[src/rtl/upc_sequencer.sv]
// Next-address controller for the micro-program counter, with a call/return stack.
// Latency: load_incr/upc_next are combinational (act on the same edge); state/stack registered.
// Backpressure: stall holds the uPC and freezes state and stack for that cycle.
module upc_sequencer #(
    parameter int              AW        = 5,
    parameter int              DEPTH     = 4,
    parameter logic [AW-1:0]   RESET_VEC = '0
) (
    input  logic                       clk,
    input  logic                       reset,
    input  logic                       start,
    input  logic                       stall,
    input  logic [AW-1:0]              upc,
    input  logic [2:0]                 seq_op,
    input  logic [AW-1:0]              seq_target,
    input  logic                       cond,
    input  logic [AW-1:0]              dispatch_addr,
    output logic                       load_incr,
    output logic [AW-1:0]              upc_next,
    output logic                       busy,
    output logic                       halted,
    output logic                       stack_err,
    output logic [$clog2(DEPTH+1)-1:0] stack_depth
);
    localparam int DW = $clog2(DEPTH + 1);
    localparam int IW = (DEPTH > 1) ? $clog2(DEPTH) : 1;

    localparam logic [1:0] S_IDLE = 2'd0;
    localparam logic [1:0] S_RUN  = 2'd1;
    localparam logic [1:0] S_HALT = 2'd2;
    localparam logic [1:0] S_ERR  = 2'd3;

    localparam logic [2:0] OP_NEXT = 3'd0;
    localparam logic [2:0] OP_JUMP = 3'd1;
    localparam logic [2:0] OP_BRT  = 3'd2;
    localparam logic [2:0] OP_BRF  = 3'd3;
    localparam logic [2:0] OP_CALL = 3'd4;
    localparam logic [2:0] OP_RET  = 3'd5;
    localparam logic [2:0] OP_DISP = 3'd6;
    localparam logic [2:0] OP_HALT = 3'd7;

    logic [1:0]    state, state_d;
    logic [DW-1:0] depth;
    logic [AW-1:0] stk [DEPTH];
    logic [AW-1:0] ret_addr;
    logic [IW-1:0] push_idx, top_idx;
    logic          full, empty;
    logic          push, pop, clr, set_err;

    assign ret_addr = upc + AW'(1);
    assign push_idx = IW'(depth);
    assign top_idx  = IW'(depth - DW'(1));
    assign full     = (depth == DW'(DEPTH));
    assign empty    = (depth == '0);

    // The uPC register has no hold mode, so holding means reloading upc itself.
    always_comb begin
        load_incr = 1'b1;
        upc_next  = upc;
        state_d   = state;
        push      = 1'b0;
        pop       = 1'b0;
        clr       = 1'b0;
        set_err   = 1'b0;
        case (state)
            S_IDLE: begin
                upc_next = RESET_VEC;
                if (start) state_d = S_RUN;
            end
            S_RUN: begin
                if (!stall) begin
                    case (seq_op)
                        OP_NEXT: load_incr = 1'b0;
                        OP_JUMP: upc_next = seq_target;
                        OP_BRT:  if (cond) upc_next = seq_target; else load_incr = 1'b0;
                        OP_BRF:  if (!cond) upc_next = seq_target; else load_incr = 1'b0;
                        OP_CALL: begin
                            if (full) begin
                                state_d = S_ERR;
                                set_err = 1'b1;
                            end else begin
                                push     = 1'b1;
                                upc_next = seq_target;
                            end
                        end
                        OP_RET: begin
                            if (empty) begin
                                state_d = S_ERR;
                                set_err = 1'b1;
                            end else begin
                                pop      = 1'b1;
                                upc_next = stk[top_idx];
                            end
                        end
                        OP_DISP: upc_next = dispatch_addr;
                        OP_HALT: state_d = S_HALT;
                    endcase
                end
            end
            default: begin
                if (start) begin
                    upc_next = RESET_VEC;
                    state_d  = S_RUN;
                    clr      = 1'b1;
                end
            end
        endcase
    end

    always_ff @(posedge clk or negedge reset) begin
        if (!reset) begin
            state     <= S_IDLE;
            depth     <= '0;
            stack_err <= 1'b0;
        end else begin
            state <= state_d;
            if (clr)        depth <= '0;
            else if (push)  depth <= depth + DW'(1);
            else if (pop)   depth <= depth - DW'(1);
            if (clr)          stack_err <= 1'b0;
            else if (set_err) stack_err <= 1'b1;
        end
    end

    // Entries beyond depth are don't-care, so the array needs no reset.
    always_ff @(posedge clk) begin
        if (push) stk[push_idx] <= ret_addr;
    end

    assign busy        = (state == S_RUN);
    assign halted      = (state == S_HALT);
    assign stack_depth = depth;
endmodule

[config.mk]
export PLATFORM = ihp-sg13g2
export DESIGN_NAME = upc_sequencer
export DESIGN_NICKNAME = d
export VERILOG_FILES = /design/src/rtl/upc_sequencer.sv
export SDC_FILE = /design/constraint.sdc
export NUM_CORES = 1
export LEC_CHECK = 0
export BUFFER_PORTS_ARGS = -buffer_cell sg13g2_buf_4
export CORE_AREA = 20 20 98 101
export CTS_BUF_LIST = sg13g2_buf_2
export DETAILED_ROUTE_END_ITERATION = 10
export DIE_AREA = 0 0 118 121
export GPL_TIMING_DRIVEN = 0
export PLACE_DENSITY = 0.79
export SETUP_SLACK_MARGIN = 0.1
export SLEW_MARGIN = 5
export SYNTH_ARGS = -nofsm -noshare
export SYNTH_HDL_FRONTEND = slang
export SYNTH_SLANG_ARGS = --single-unit
[constraint.sdc]
create_clock -name clk -period 1.1 [get_ports clk]
set_input_delay 0.22 -clock clk [delete_from_list [all_inputs] [get_ports clk]]
set_output_delay 0.22 -clock clk [all_outputs]
set_load 0.005 [all_outputs]
==> impl_metrics.py, run 1 <==
metrics = {
    "outcome": {
        "status": "finished, violations left",
        "violations": "setup timing",
    },
    "floorplan": {
        "n_tap_cell": 0,
        "start_util_pct": 51.4,
        "die_y_um": 121,
        "dieArea_um2": 14300,
        "core-area_um2": 5880,
        "die_x_um": 118,
        "rows": 20,
        "io_pins": 35,
    },
    "sta": {
        "period_share_pct": 142,
        "relSlewSlack_pct": 92.1,
        "layout_min_cycle_time_ns": 1.56,
        "drv_fanout": 0,
        "fin_ws_ns": -0.462,
        "finalClockSkew_ns": 0.00348,
        "finalHoldViolCount": 0,
        "rsz0062_at_grt": "true",
        "fmax_mhz": 640,
        "drv_slew": 0,
        "tightest_slew_ns": 0.197,
        "tns_ns": -7.01,
        "setup_viol": 30,
    },
    "worst_hold_path": {
        "hold_start": "start",
        "whs_endpoint": "stack_err",
        "min_path_type": "input pin to flip-flop",
        "min_path_cells": 2,
    },
    "critical_path": {
        "cp_max_fo": 3,
        "timing.rr.start": "state[1]",
        "cp.arrival_ns": 1.64,
        "end_kind": "flip-flop",
        "r2r_slack_ns": -0.46,
        "critPathMostFrequentCell": "buf_1",
        "reg2reg_to": "stack_depth[2]",
        "start_kind": "flip-flop",
        "slowest_stage": "dfrbpq_2",
        "cp_slowest_stage_delay_ns": 0.22,
        "critPathRequiredTime_ns": 1.18,
        "path_buf_inv": 8,
        "r2r_cells": 13,
        "cp_top_family": "buffers and inverters",
        "crit_chain": "nand2b_2 > nor2_2 > buf_1 > buf_1 > buf_1 > buf_1 > buf_1 > buf_1 > buf_2 > buf_1 > and3_1 > o21ai_1 > a221oi_1",
        "path_class": "flip-flop to flip-flop",
    },
    "global_route": {
        "overflow": 0,
        "grt_usage_pct": 7.45,
        "grt_pass1_wl_um": 11600,
        "antenna_found_initial": 0,
        "grt_max_degree": 9,
        "grt_pass1_vias": 1664,
    },
    "place": {
        "dp.final_hpwl_um": 5140,
        "placed_area_um2": 3760,
        "pre_cts_ws_ns": -0.443,
        "portBuffers": 31,
        "place.gp.congestion": 0.507,
        "dp_cells": 227,
    },
    "cells_and_area": {
        "n_fill_cell": 221,
        "design_area_um2": 4600,
        "layout-drive-gt1-share_pct": 32.9,
        "syn_to_final_growth_pct": 52.2,
        "final_cells": 283,
        "fin_nets": 306,
        "diodes": 0,
    },
    "route": {
        "vias": 1802,
        "first_iter_violations": 174,
        "antenna_left": 0,
        "firstDrtPassIters": 4,
        "drt-total-wl_um": 8420,
        "viasPerCell": 6.37,
        "avgRoutedWirePerCell_um": 29.7,
        "drc": 0,
    },
    "clock_network": {
        "htreeDepth": 2,
        "cts-root-buf": "buf_2",
        "cts_buffer_depth": 2,
        "cts_buffers": 5,
        "hold_buffers": 0,
        "clock-sinks": 26,
        "clk_latency_ns": 0.22,
        "cts_tree": "done",
        "clkTransAtPathRegs_ns": 0.08,
    },
    "flow_run": {
        "timing.max_cap.violations": 0,
    },
    "pwr": {
        "p_leak_nw": 128,
        "p_per_area_nw_per_um2": 780,
        "peakVddDrop_mv": 8.52,
    },
    "logic_synthesis": {
        "syn_avg_cell_area_um2": 18.0,
        "synth_cell_types": 33,
        "ys_ff_latch": 26,
        "synth_cells": 168,
        "syn-cell-area_um2": 3020,
        "ys_warn_count": 1,
        "ys_seq_area_share_pct": 42.2,
    },
}
synth_stat cells:
| cell | count | area share (%) |
|---|---|---|
| dfrbpq_1 | 26 | 42 |
| mux2_1 | 20 | 12 |
| nand3_1 | 15 | 4.5 |
| nand2_1 | 12 | 2.9 |
| nor2_1 | 8 | 1.9 |
| inv_1 | 7 | 1.3 |
| nand4_1 | 7 | 2.5 |
| a22oi_1 | 6 | 2.2 |
| o21ai_1 | 6 | 1.8 |
| xnor2_1 | 6 | 2.9 |
| buf_2 | 5 | 1.5 |
| mux4_1 | 5 | 6.3 |
| nand3b_1 | 5 | 2.1 |
| a21o_1 | 4 | 1.7 |
| a21oi_1 | 4 | 1.2 |
| a221oi_1 | 4 | 1.9 |
| buf_4 | 3 | 1.4 |
| nor2b_1 | 3 | 0.90 |
| and2_1 | 2 | 0.60 |
| buf_1 | 2 | 0.48 |
| nand2b_1 | 2 | 0.60 |
| nand2b_2 | 2 | 0.96 |
| nor3_1 | 2 | 0.60 |
| nor4_1 | 2 | 0.72 |
| xor2_1 | 2 | 0.96 |
| and3_1 | 1 | 0.42 |
| buf_8 | 1 | 0.78 |
| nor2_2 | 1 | 0.36 |
| nor3_2 | 1 | 0.54 |
| nor4_2 | 1 | 0.72 |
| or2_1 | 1 | 0.30 |
| or4_1 | 1 | 0.48 |
| tiehi | 1 | 0.24 |
kinds of logic (layout without fill, tap and decap cells):
logic type	count (synthesis)	count (layout)	synth area share, %
AND/OR/NAND/NOR	66	66	21.2
flip-flops	26	26	42.2
multiplexers	25	25	18.3
AO/OA/AOI/OAI	24	24	8.77
buffers and inverters	18	114	5.47
XOR/XNOR	8	8	3.85
other	1	20	0.240
sequential cells by signal, indices dropped and copies added, names as in the netlist:
name         flops
stack_err        1
state            2
stk             20
stack_depth      3
metrics by stage:
step | hold WS [ns] | utilization, % | total power [mW]
floorplan | 0.262 | - | 2.50
global placement | 0.272 | 62.9 | 2.78
detailed placement | 0.278 | 64.0 | 2.83
CTS | 0.171 | 75.0 | 3.44
global route | 0.154 | 78.2 | 3.71
finish | 0.173 | 78.2 | 3.59
placed cells by master, fill, tap and decap left out, drive strengths merged:
cell / instances
nand4: 7
mux2: 20
nor2b: 3
or2: 1
dfrbpq: 26
o21ai: 6
nor2: 9
nand3: 15
a21oi: 4
mux4: 5
a221oi: 4
nor3: 3
nor4: 3
a21o: 4
and2: 2
a22oi: 6
nand2b: 4
and3: 1
nand3b: 5
nand2: 12
buf: 105
inv: 9
xnor2: 6
or4: 1
tiehi: 20
xor2: 2
worst max-delay path by stage:
stage	from	end	cells past startpoint
final	state[1]	stack_depth[2]	13
after global routing	stack_depth[2]	stack_err	15
after CTS	stack_depth[0]	upc_next[1]	6
after detailed placement	stack_depth[0]	upc_next[3]	7
after global placement	seq_op[1]	upc_next[0]	6
after floorplan	seq_op[2]	upc_next[0]	5
per-layer routing:
| metal | wire length [um] | vias to the layer above | global-route usage [%] |
|---|---|---|---|
| Metal5 | 29 | - | 0 |
| Metal4 | 1050 | 6 | 0.998 |
| Metal3 | 3040 | 154 | 9.78 |
| Metal2 | 4300 | 794 | 20.8 |
| Metal1 | - | 848 | - |
power breakdown:
part	switching, mW	total [mW]	internal (mW)
clock network	0.207	0.304	0.0972
registers	0.127	1.84	1.71
logic	0.555	1.44	0.885
what timing repair did:
| action | 4_1_cts | 5_1_grt |
|---|---|---|
| pin swaps | 22 | 14 |
| resized for setup | 38 | 20 |
| cloned | 0 | 0 |
| setup buffers | 38 | 11 |
| endpoints found under the setup margin | 33 | 33 |
area by class of cell:
class / instances / area (um^2) / area share, %
inverters: 7 / 43.5 / 0.947
repair buffers: 89 / 1180 / 25.6
clock inverters: 2 / 10.9 / 0.237
multi-input cells: 123 / 1640 / 35.6
flip-flops and latches: 26 / 1280 / 27.9
clock buffers: 5 / 45.4 / 0.987
tie cells: 20 / 145 / 3.16
plain buffers: 11 / 256 / 5.57
Note: power is estimated with default switching activity, not from simulation.
==> inputs of run 2 (changes only) <==
--- a/config.mk
+++ b/config.mk
@@ -7,7 +7,6 @@
 export LEC_CHECK = 0
 export BUFFER_PORTS_ARGS = -buffer_cell sg13g2_buf_4
 export CORE_AREA = 20 20 98 101
-export CTS_BUF_LIST = sg13g2_buf_2
 export DETAILED_ROUTE_END_ITERATION = 10
 export DIE_AREA = 0 0 118 121
 export GPL_TIMING_DRIVEN = 0
==> run 2 against run 1 <==
- the flow still finishes with violations (setup timing)
- sequential power hardly changed
- power grew 5.4%
- hold slack improved by 0.020 ns
- largest power group unchanged
==> impl_metrics.py, run 2 (synthesis gave the netlist of run 1 again) <==
metrics = {
    "cells_and_area": {
        "n_fill_cell": 186,
        "mostFrequentLayoutCell": "buf_4",
        "largest_reg_flops": 20,
        "syn_to_final_growth_pct": 57.7,
        "layout-drive-gt1-share_pct": 36.2,
        "mostFrequentLayoutCells": "46 x buf_4, 27 x buf_1, 22 x dfrbpq_1",
        "diodes": 0,
        "multiInputGateArea_um2": 1640,
        "fin_nets": 310,
        "top_register": "stk",
        "final-seq-area_um2": 1280,
    },
    "floorplan": {
        "io_pins": 35,
        "die_y_um": 121,
        "core-area_um2": 5880,
        "n_tap_cell": 0,
        "die_x_um": 118,
        "start_util_pct": 51.4,
        "rows": 20,
        "dieArea_um2": 14300,
    },
    "pwr": {
        "p_clk_share_pct": 10.5,
        "p_seq_share_pct": 49.1,
        "peakVddDrop_mv": 8.08,
        "p_leak_nw": 127,
        "p_sw_mw": 0.930,
        "p_int_mw": 2.85,
        "comb_power_share_pct": 40.5,
        "p_sw_share_pct": 24.6,
        "p_per_area_nw_per_um2": 794,
    },
    "global_route": {
        "grt_usage_pct": 7.72,
        "grt_max_degree": 9,
        "grt_pass1_wl_um": 11700,
        "overflow": 0,
        "antenna_found_initial": 0,
        "grt_pass1_vias": 1659,
    },
    "outcome": {
        "violations": "setup timing",
        "status": "finished, violations left",
    },
    "sta": {
        "rsz0062_at_grt": "true",
        "drv_fanout": 0,
        "fmax_mhz": 669,
        "period_share_pct": 136,
        "finalHoldViolCount": 0,
        "setup_viol": 29,
        "layout_min_cycle_time_ns": 1.50,
        "relSlewSlack_pct": 91.4,
        "fin_ws_ns": -0.395,
        "tns_ns": -6.18,
        "finalClockSkew_ns": 0.00413,
        "tightest_slew_ns": 0.215,
        "drv_slew": 0,
    },
    "critical_path": {
        "start_kind": "flip-flop",
        "r2r_slack_ns": -0.37,
        "cp_max_fo": 3,
        "cp.arrival_ns": 1.28,
        "crit_chain": "buf_2 > buf_2 > nor2_2 > nand2_2 > a21o_2 > buf_8 > nand3_1 > nand3_1 > buf_4",
        "r2r_cells": 15,
        "cp_slowest_stage_delay_ns": 0.21,
        "end_kind": "primary output",
        "path_buf_inv": 4,
        "path_class": "flip-flop to primary output",
        "slowest_stage": "dfrbpq_2",
        "cp_top_family": "simple AND/OR/NAND/NOR gates",
        "critPathRequiredTime_ns": 0.88,
        "reg2reg_to": "stack_err",
        "timing.rr.start": "stack_depth[0]",
    },
    "flow_run": {
        "timing.max_cap.violations": 0,
    },
    "route": {
        "first_iter_violations": 127,
        "antenna_left": 0,
        "drt-total-wl_um": 8720,
        "firstDrtPassIters": 4,
        "avgRoutedWirePerCell_um": 30.4,
        "metal4_length_um": 677,
        "viasPerCell": 6.19,
        "wl_metal2_um": 4720,
        "drc": 0,
        "vias": 1777,
        "metal3_length_um": 3320,
    },
    "clock_network": {
        "htreeDepth": 2,
        "cts_buffer_depth": 2,
        "cts_buffers": 5,
        "clock-sinks": 26,
        "clk_latency_ns": 0.20,
        "cts-root-buf": "buf_4",
        "clkTransAtPathRegs_ns": 0.05,
        "cts_tree": "done",
    },
    "place": {
        "portBuffers": 31,
        "dp.final_hpwl_um": 5140,
        "place.gp.congestion": 0.507,
        "pre_cts_ws_ns": -0.443,
    },
    "worst_hold_path": {
        "min_path_cells": 3,
        "whs_endpoint": "state[1]",
        "min_path_type": "input pin to flip-flop",
        "hold_start": "seq_op[2]",
    },
}
-- run 2: per-layer routing --
layer   GRT usage [%]  vias up  share of wire, %
Metal5              0        -                 0
Metal4          0.482        0               7.8
Metal3           9.83       87                38
Metal2           22.5      835                54
Metal1              -      855                 -
-- run 2: timing repair --
item / in CTS / in global routing
hold buffers: 0 / 0
gates resized for setup: 44 / 27
setup endpoints to repair: 33 / 32
pin swaps: 24 / 15
endpoints found under the hold margin: 0 / 0
setup buffers: 43 / 10
-- run 2: power by group through the flow --
stage	Clock (mW)	Combinational, mW	Sequential, mW
detailed placement	0	0.961	1.87
finish	0.395	1.53	1.85
global placement	0	0.926	1.86
global route	0.431	1.61	1.87
CTS	0.386	1.31	1.85
floorplan	0	0.679	1.82
-- run 2: layout make-up --
type | instances | share of cell area [%]
Multi-Input combinational cell | 123 | 34.4
Timing Repair Buffer | 93 | 27.7
Sequential cell | 26 | 26.9
Buffer | 11 | 5.37
Tie cell | 20 | 3.05
Clock buffer | 5 | 1.52
Inverter | 7 | 0.800
Clock inverter | 2 | 0.229
-- run 2: tightest hold or removal path, cell delays in order --
cell	delay, ns
buf_16	0.06
nand4_1	0.04
nand2_1	0.05
-- run 2: through the flow --
stage	cell area, um^2	power, mW	cells	utilization, %	hold WS (ns)
6_report	4760	3.78	287	81.0	0.193
5_1_grt	4760	3.91	287	81.0	0.184
4_1_cts	4500	3.54	277	76.6	0.186
3_5_place_dp	3760	2.83	227	64.0	0.278
3_3_place_gp	3700	2.78	218	62.9	0.272
2_1_floorplan	3250	2.50	187	-	0.262
-- run 2: worst max path at each step --
| stage | from | to | depth (start not counted) |
|---|---|---|---|
| after CTS | stack_depth[0] | upc_next[3] | 8 |
| after global routing | stack_depth[0] | upc_next[1] | 8 |
| after floorplan | seq_op[2] | upc_next[0] | 5 |
| final | stack_depth[0] | upc_next[4] | 9 |
| after detailed placement | stack_depth[0] | upc_next[3] | 7 |
| after global placement | seq_op[1] | upc_next[0] | 6 |
==> inputs of run 3 (changes only) <==
--- a/config.mk
+++ b/config.mk
@@ -5,12 +5,13 @@
 export SDC_FILE = /design/constraint.sdc
 export NUM_CORES = 1
 export LEC_CHECK = 0
+export ABC_AREA = 1
 export BUFFER_PORTS_ARGS = -buffer_cell sg13g2_buf_4
-export CORE_AREA = 20 20 98 101
+export CORE_AREA = 20 20 100 103
 export DETAILED_ROUTE_END_ITERATION = 10
-export DIE_AREA = 0 0 118 121
+export DIE_AREA = 0 0 120 123
 export GPL_TIMING_DRIVEN = 0
-export PLACE_DENSITY = 0.79
+export PLACE_DENSITY = 0.77
 export SETUP_SLACK_MARGIN = 0.1
 export SLEW_MARGIN = 5
 export SYNTH_ARGS = -nofsm -noshare
==> run 3 against run 2 <==
- the flow still finishes with violations (setup timing)
- area after synthesis grew 3.1%
- maximum frequency is 4.1% higher
- combinational power increased by 6%
- sequential power increased by 9%
- critical path type unchanged
- critical endpoint unchanged
==> impl_metrics.py, run 3 <==
metrics = {
    "clock_network": {
        "htreeDepth": 2,
        "cts_buffer_depth": 2,
        "cts-root-buf": "buf_4",
        "cts_buffers": 5,
        "clock-sinks": 26,
        "clk_latency_ns": 0.20,
        "clkTransAtPathRegs_ns": 0.05,
        "cts_tree": "done",
    },
    "pwr": {
        "peakVddDrop_mv": 5.18,
        "p_sw_mw": 1.11,
        "power_mw": 3.99,
        "p_sw_share_pct": 27.9,
        "p_clk_share_pct": 9.3,
        "p_leak_nw": 150,
        "p_int_mw": 2.88,
        "p_seq_share_pct": 50.3,
        "comb_power_share_pct": 40.4,
        "p_per_area_nw_per_um2": 896,
    },
    "cells_and_area": {
        "utilization_pct": 70.5,
        "syn_to_final_growth_pct": 43.2,
        "diodes": 0,
        "layout-drive-gt1-share_pct": 34.1,
        "mostFrequentLayoutCell": "nand2_1",
        "mostFrequentLayoutCells": "64 x nand2_1, 38 x buf_4, 24 x nand3_1",
        "design_area_um2": 4460,
        "largest_reg_flops": 20,
        "final_cells": 331,
        "top_register": "stk",
        "fin_nets": 354,
    },
    "sta": {
        "setup_viol": 25,
        "finalHoldWorstSlack_ns": 0.185,
        "tightest_slew_ns": 0.296,
        "finalHoldViolCount": 0,
        "relSlewSlack_pct": 88.2,
        "drv_slew": 0,
        "tns_ns": -4.14,
        "period_share_pct": 131,
        "rsz0062_at_grt": "true",
        "finalClockSkew_ns": 0.00509,
        "layout_min_cycle_time_ns": 1.44,
        "drv_fanout": 0,
        "fin_ws_ns": -0.337,
        "fmax_mhz": 696,
    },
    "global_route": {
        "antenna_found_initial": 0,
        "grt_max_degree": 9,
        "grt_usage_pct": 6.82,
        "grt_pass1_vias": 1759,
        "grt_pass1_wl_um": 11100,
        "overflow": 0,
    },
    "floorplan": {
        "die_y_um": 123,
        "n_tap_cell": 0,
        "start_util_pct": 49.2,
        "core-area_um2": 6330,
        "dieArea_um2": 14800,
        "die_x_um": 120,
        "io_pins": 35,
        "rows": 21,
    },
    "route": {
        "first_iter_violations": 74,
        "firstDrtPassIters": 4,
        "vias": 1766,
        "avgRoutedWirePerCell_um": 22.2,
        "metal4_length_um": 257,
        "antenna_left": 0,
        "viasPerCell": 5.34,
        "drt-total-wl_um": 7360,
        "wl_metal2_um": 4110,
        "metal3_length_um": 2990,
        "drc": 0,
    },
    "logic_synthesis": {
        "synth_cell_types": 25,
        "syn-cell-area_um2": 3110,
        "yosys.area.top_type": "dfrbpq_1",
        "ys_ff_latch": 26,
        "synthFlopType": "dfrbpq_1",
        "synth_top_area_share_pct": 40.9,
        "ys_seq_area_share_pct": 40.9,
        "synthTopCellsByCount": "76 x nand2_1, 28 x nor2_1, 26 x dfrbpq_1, 24 x nand3_1, 16 x mux2_1",
        "synth_cells": 233,
        "yosys-top-cells-area": "dfrbpq_1 41%, nand2_1 18%, mux2_1 9.3%, nand3_1 7.0%, nor2_1 6.5%",
        "ys_warn_count": 1,
        "yosysMostFrequentCell": "nand2_1",
        "syn_avg_cell_area_um2": 13.4,
    },
    "outcome": {
        "status": "finished, violations left",
        "violations": "setup timing",
    },
    "critical_path": {
        "cp_slowest_stage_delay_ns": 0.22,
        "crit_chain": "buf_2 > buf_8 > nand3_1 > nand2_1 > nor2_2 > nor2_2 > nor2b_1 > nand3_1 > nand2_1 > nand2_1 > buf_4",
        "path_class": "flip-flop to primary output",
        "cp_top_family": "simple AND/OR/NAND/NOR gates",
        "critPathRequiredTime_ns": 0.88,
        "cp_max_fo": 8,
        "slowest_stage": "dfrbpq_2",
        "critPathMostFrequentCell": "nand2_1",
        "start_kind": "flip-flop",
        "cp.arrival_ns": 1.22,
        "path_buf_inv": 3,
        "end_kind": "primary output",
    },
    "place": {
        "placed_area_um2": 3810,
        "portBuffers": 33,
        "place.gp.congestion": 0.495,
        "dp.final_hpwl_um": 5130,
        "pre_cts_ws_ns": -0.263,
        "dp_cells": 290,
    },
    "worst_hold_path": {
        "min_path_type": "input pin to flip-flop",
    },
    "flow_run": {
        "timing.max_cap.violations": 0,
    },
}
[run 3: changes by cell type after synthesis, sizes merged, moves of 5 or more]
cell,previous run,this run
mux4,5,0
inv,7,16
buf,11,3
nand3,15,24
nand4,7,1
nand3b,5,0
nand2,12,79
nor2,9,31
nor2b,3,10
[run 3: logic make-up (layout without fill, tap and decap cells)]
logic type / after synthesis / count (layout) / share of synthesized area [%]
other: 1 / 20 / 0.233
AND/OR/NAND/NOR: 153 / 153 / 39.6
XOR/XNOR: 4 / 4 / 1.87
multiplexers: 16 / 16 / 9.33
buffers and inverters: 19 / 98 / 3.73
flip-flops: 26 / 26 / 40.9
AO/OA/AOI/OAI: 14 / 14 / 4.31
[run 3: routing by layer]
layer,share of wire [%],vias to the layer above,GRT usage [%]
Metal3,41,49,9.88
Metal5,0,-,0
Metal2,56,769,18.2
Metal1,-,948,-
Metal4,3.5,0,0.188
[run 3: area by class of cell]
cell class,instances,area [um^2]
tie cells,20,145
plain buffers,3,27.2
fillers,316,1870
inverters,16,98.0
flip-flops and latches,26,1280
repair buffers,72,976
multi-input cells,187,1840
clock buffers,5,72.6
clock inverters,2,10.9
[run 3: repair_timing]
action	4_1_cts	5_1_grt
setup buffers	22	12
endpoints found under the setup margin	30	31
hold buffers	0	0
pin swaps	14	15
gates resized for setup	30	23
[run 3: power by group through the flow]
stage	Combinational (mW)	Clock, mW	Sequential [mW]
after global placement	1.04	0	2.02
after global routing	1.74	0.412	2.03
after CTS	1.46	0.378	2.01
after detailed placement	1.09	0	2.03
final	1.62	0.370	2.01
after floorplan	0.713	0	1.97
[run 3: worst paths after layout]
kind                            slack (ns)  cells past startpoint              to            from
worst min register to register        0.30                      2       stk[3][0]       stk[3][0]
worst min-delay path                  0.19                      2       stk[1][0]          upc[0]
worst max register to register       -0.17                     10  stack_depth[1]  stack_depth[0]
min in group asynchronous             0.22                      1        state[1]           reset
max in group asynchronous             0.86                      1  stack_depth[1]           reset
worst max-delay path                 -0.34                     11     upc_next[4]  stack_depth[0]
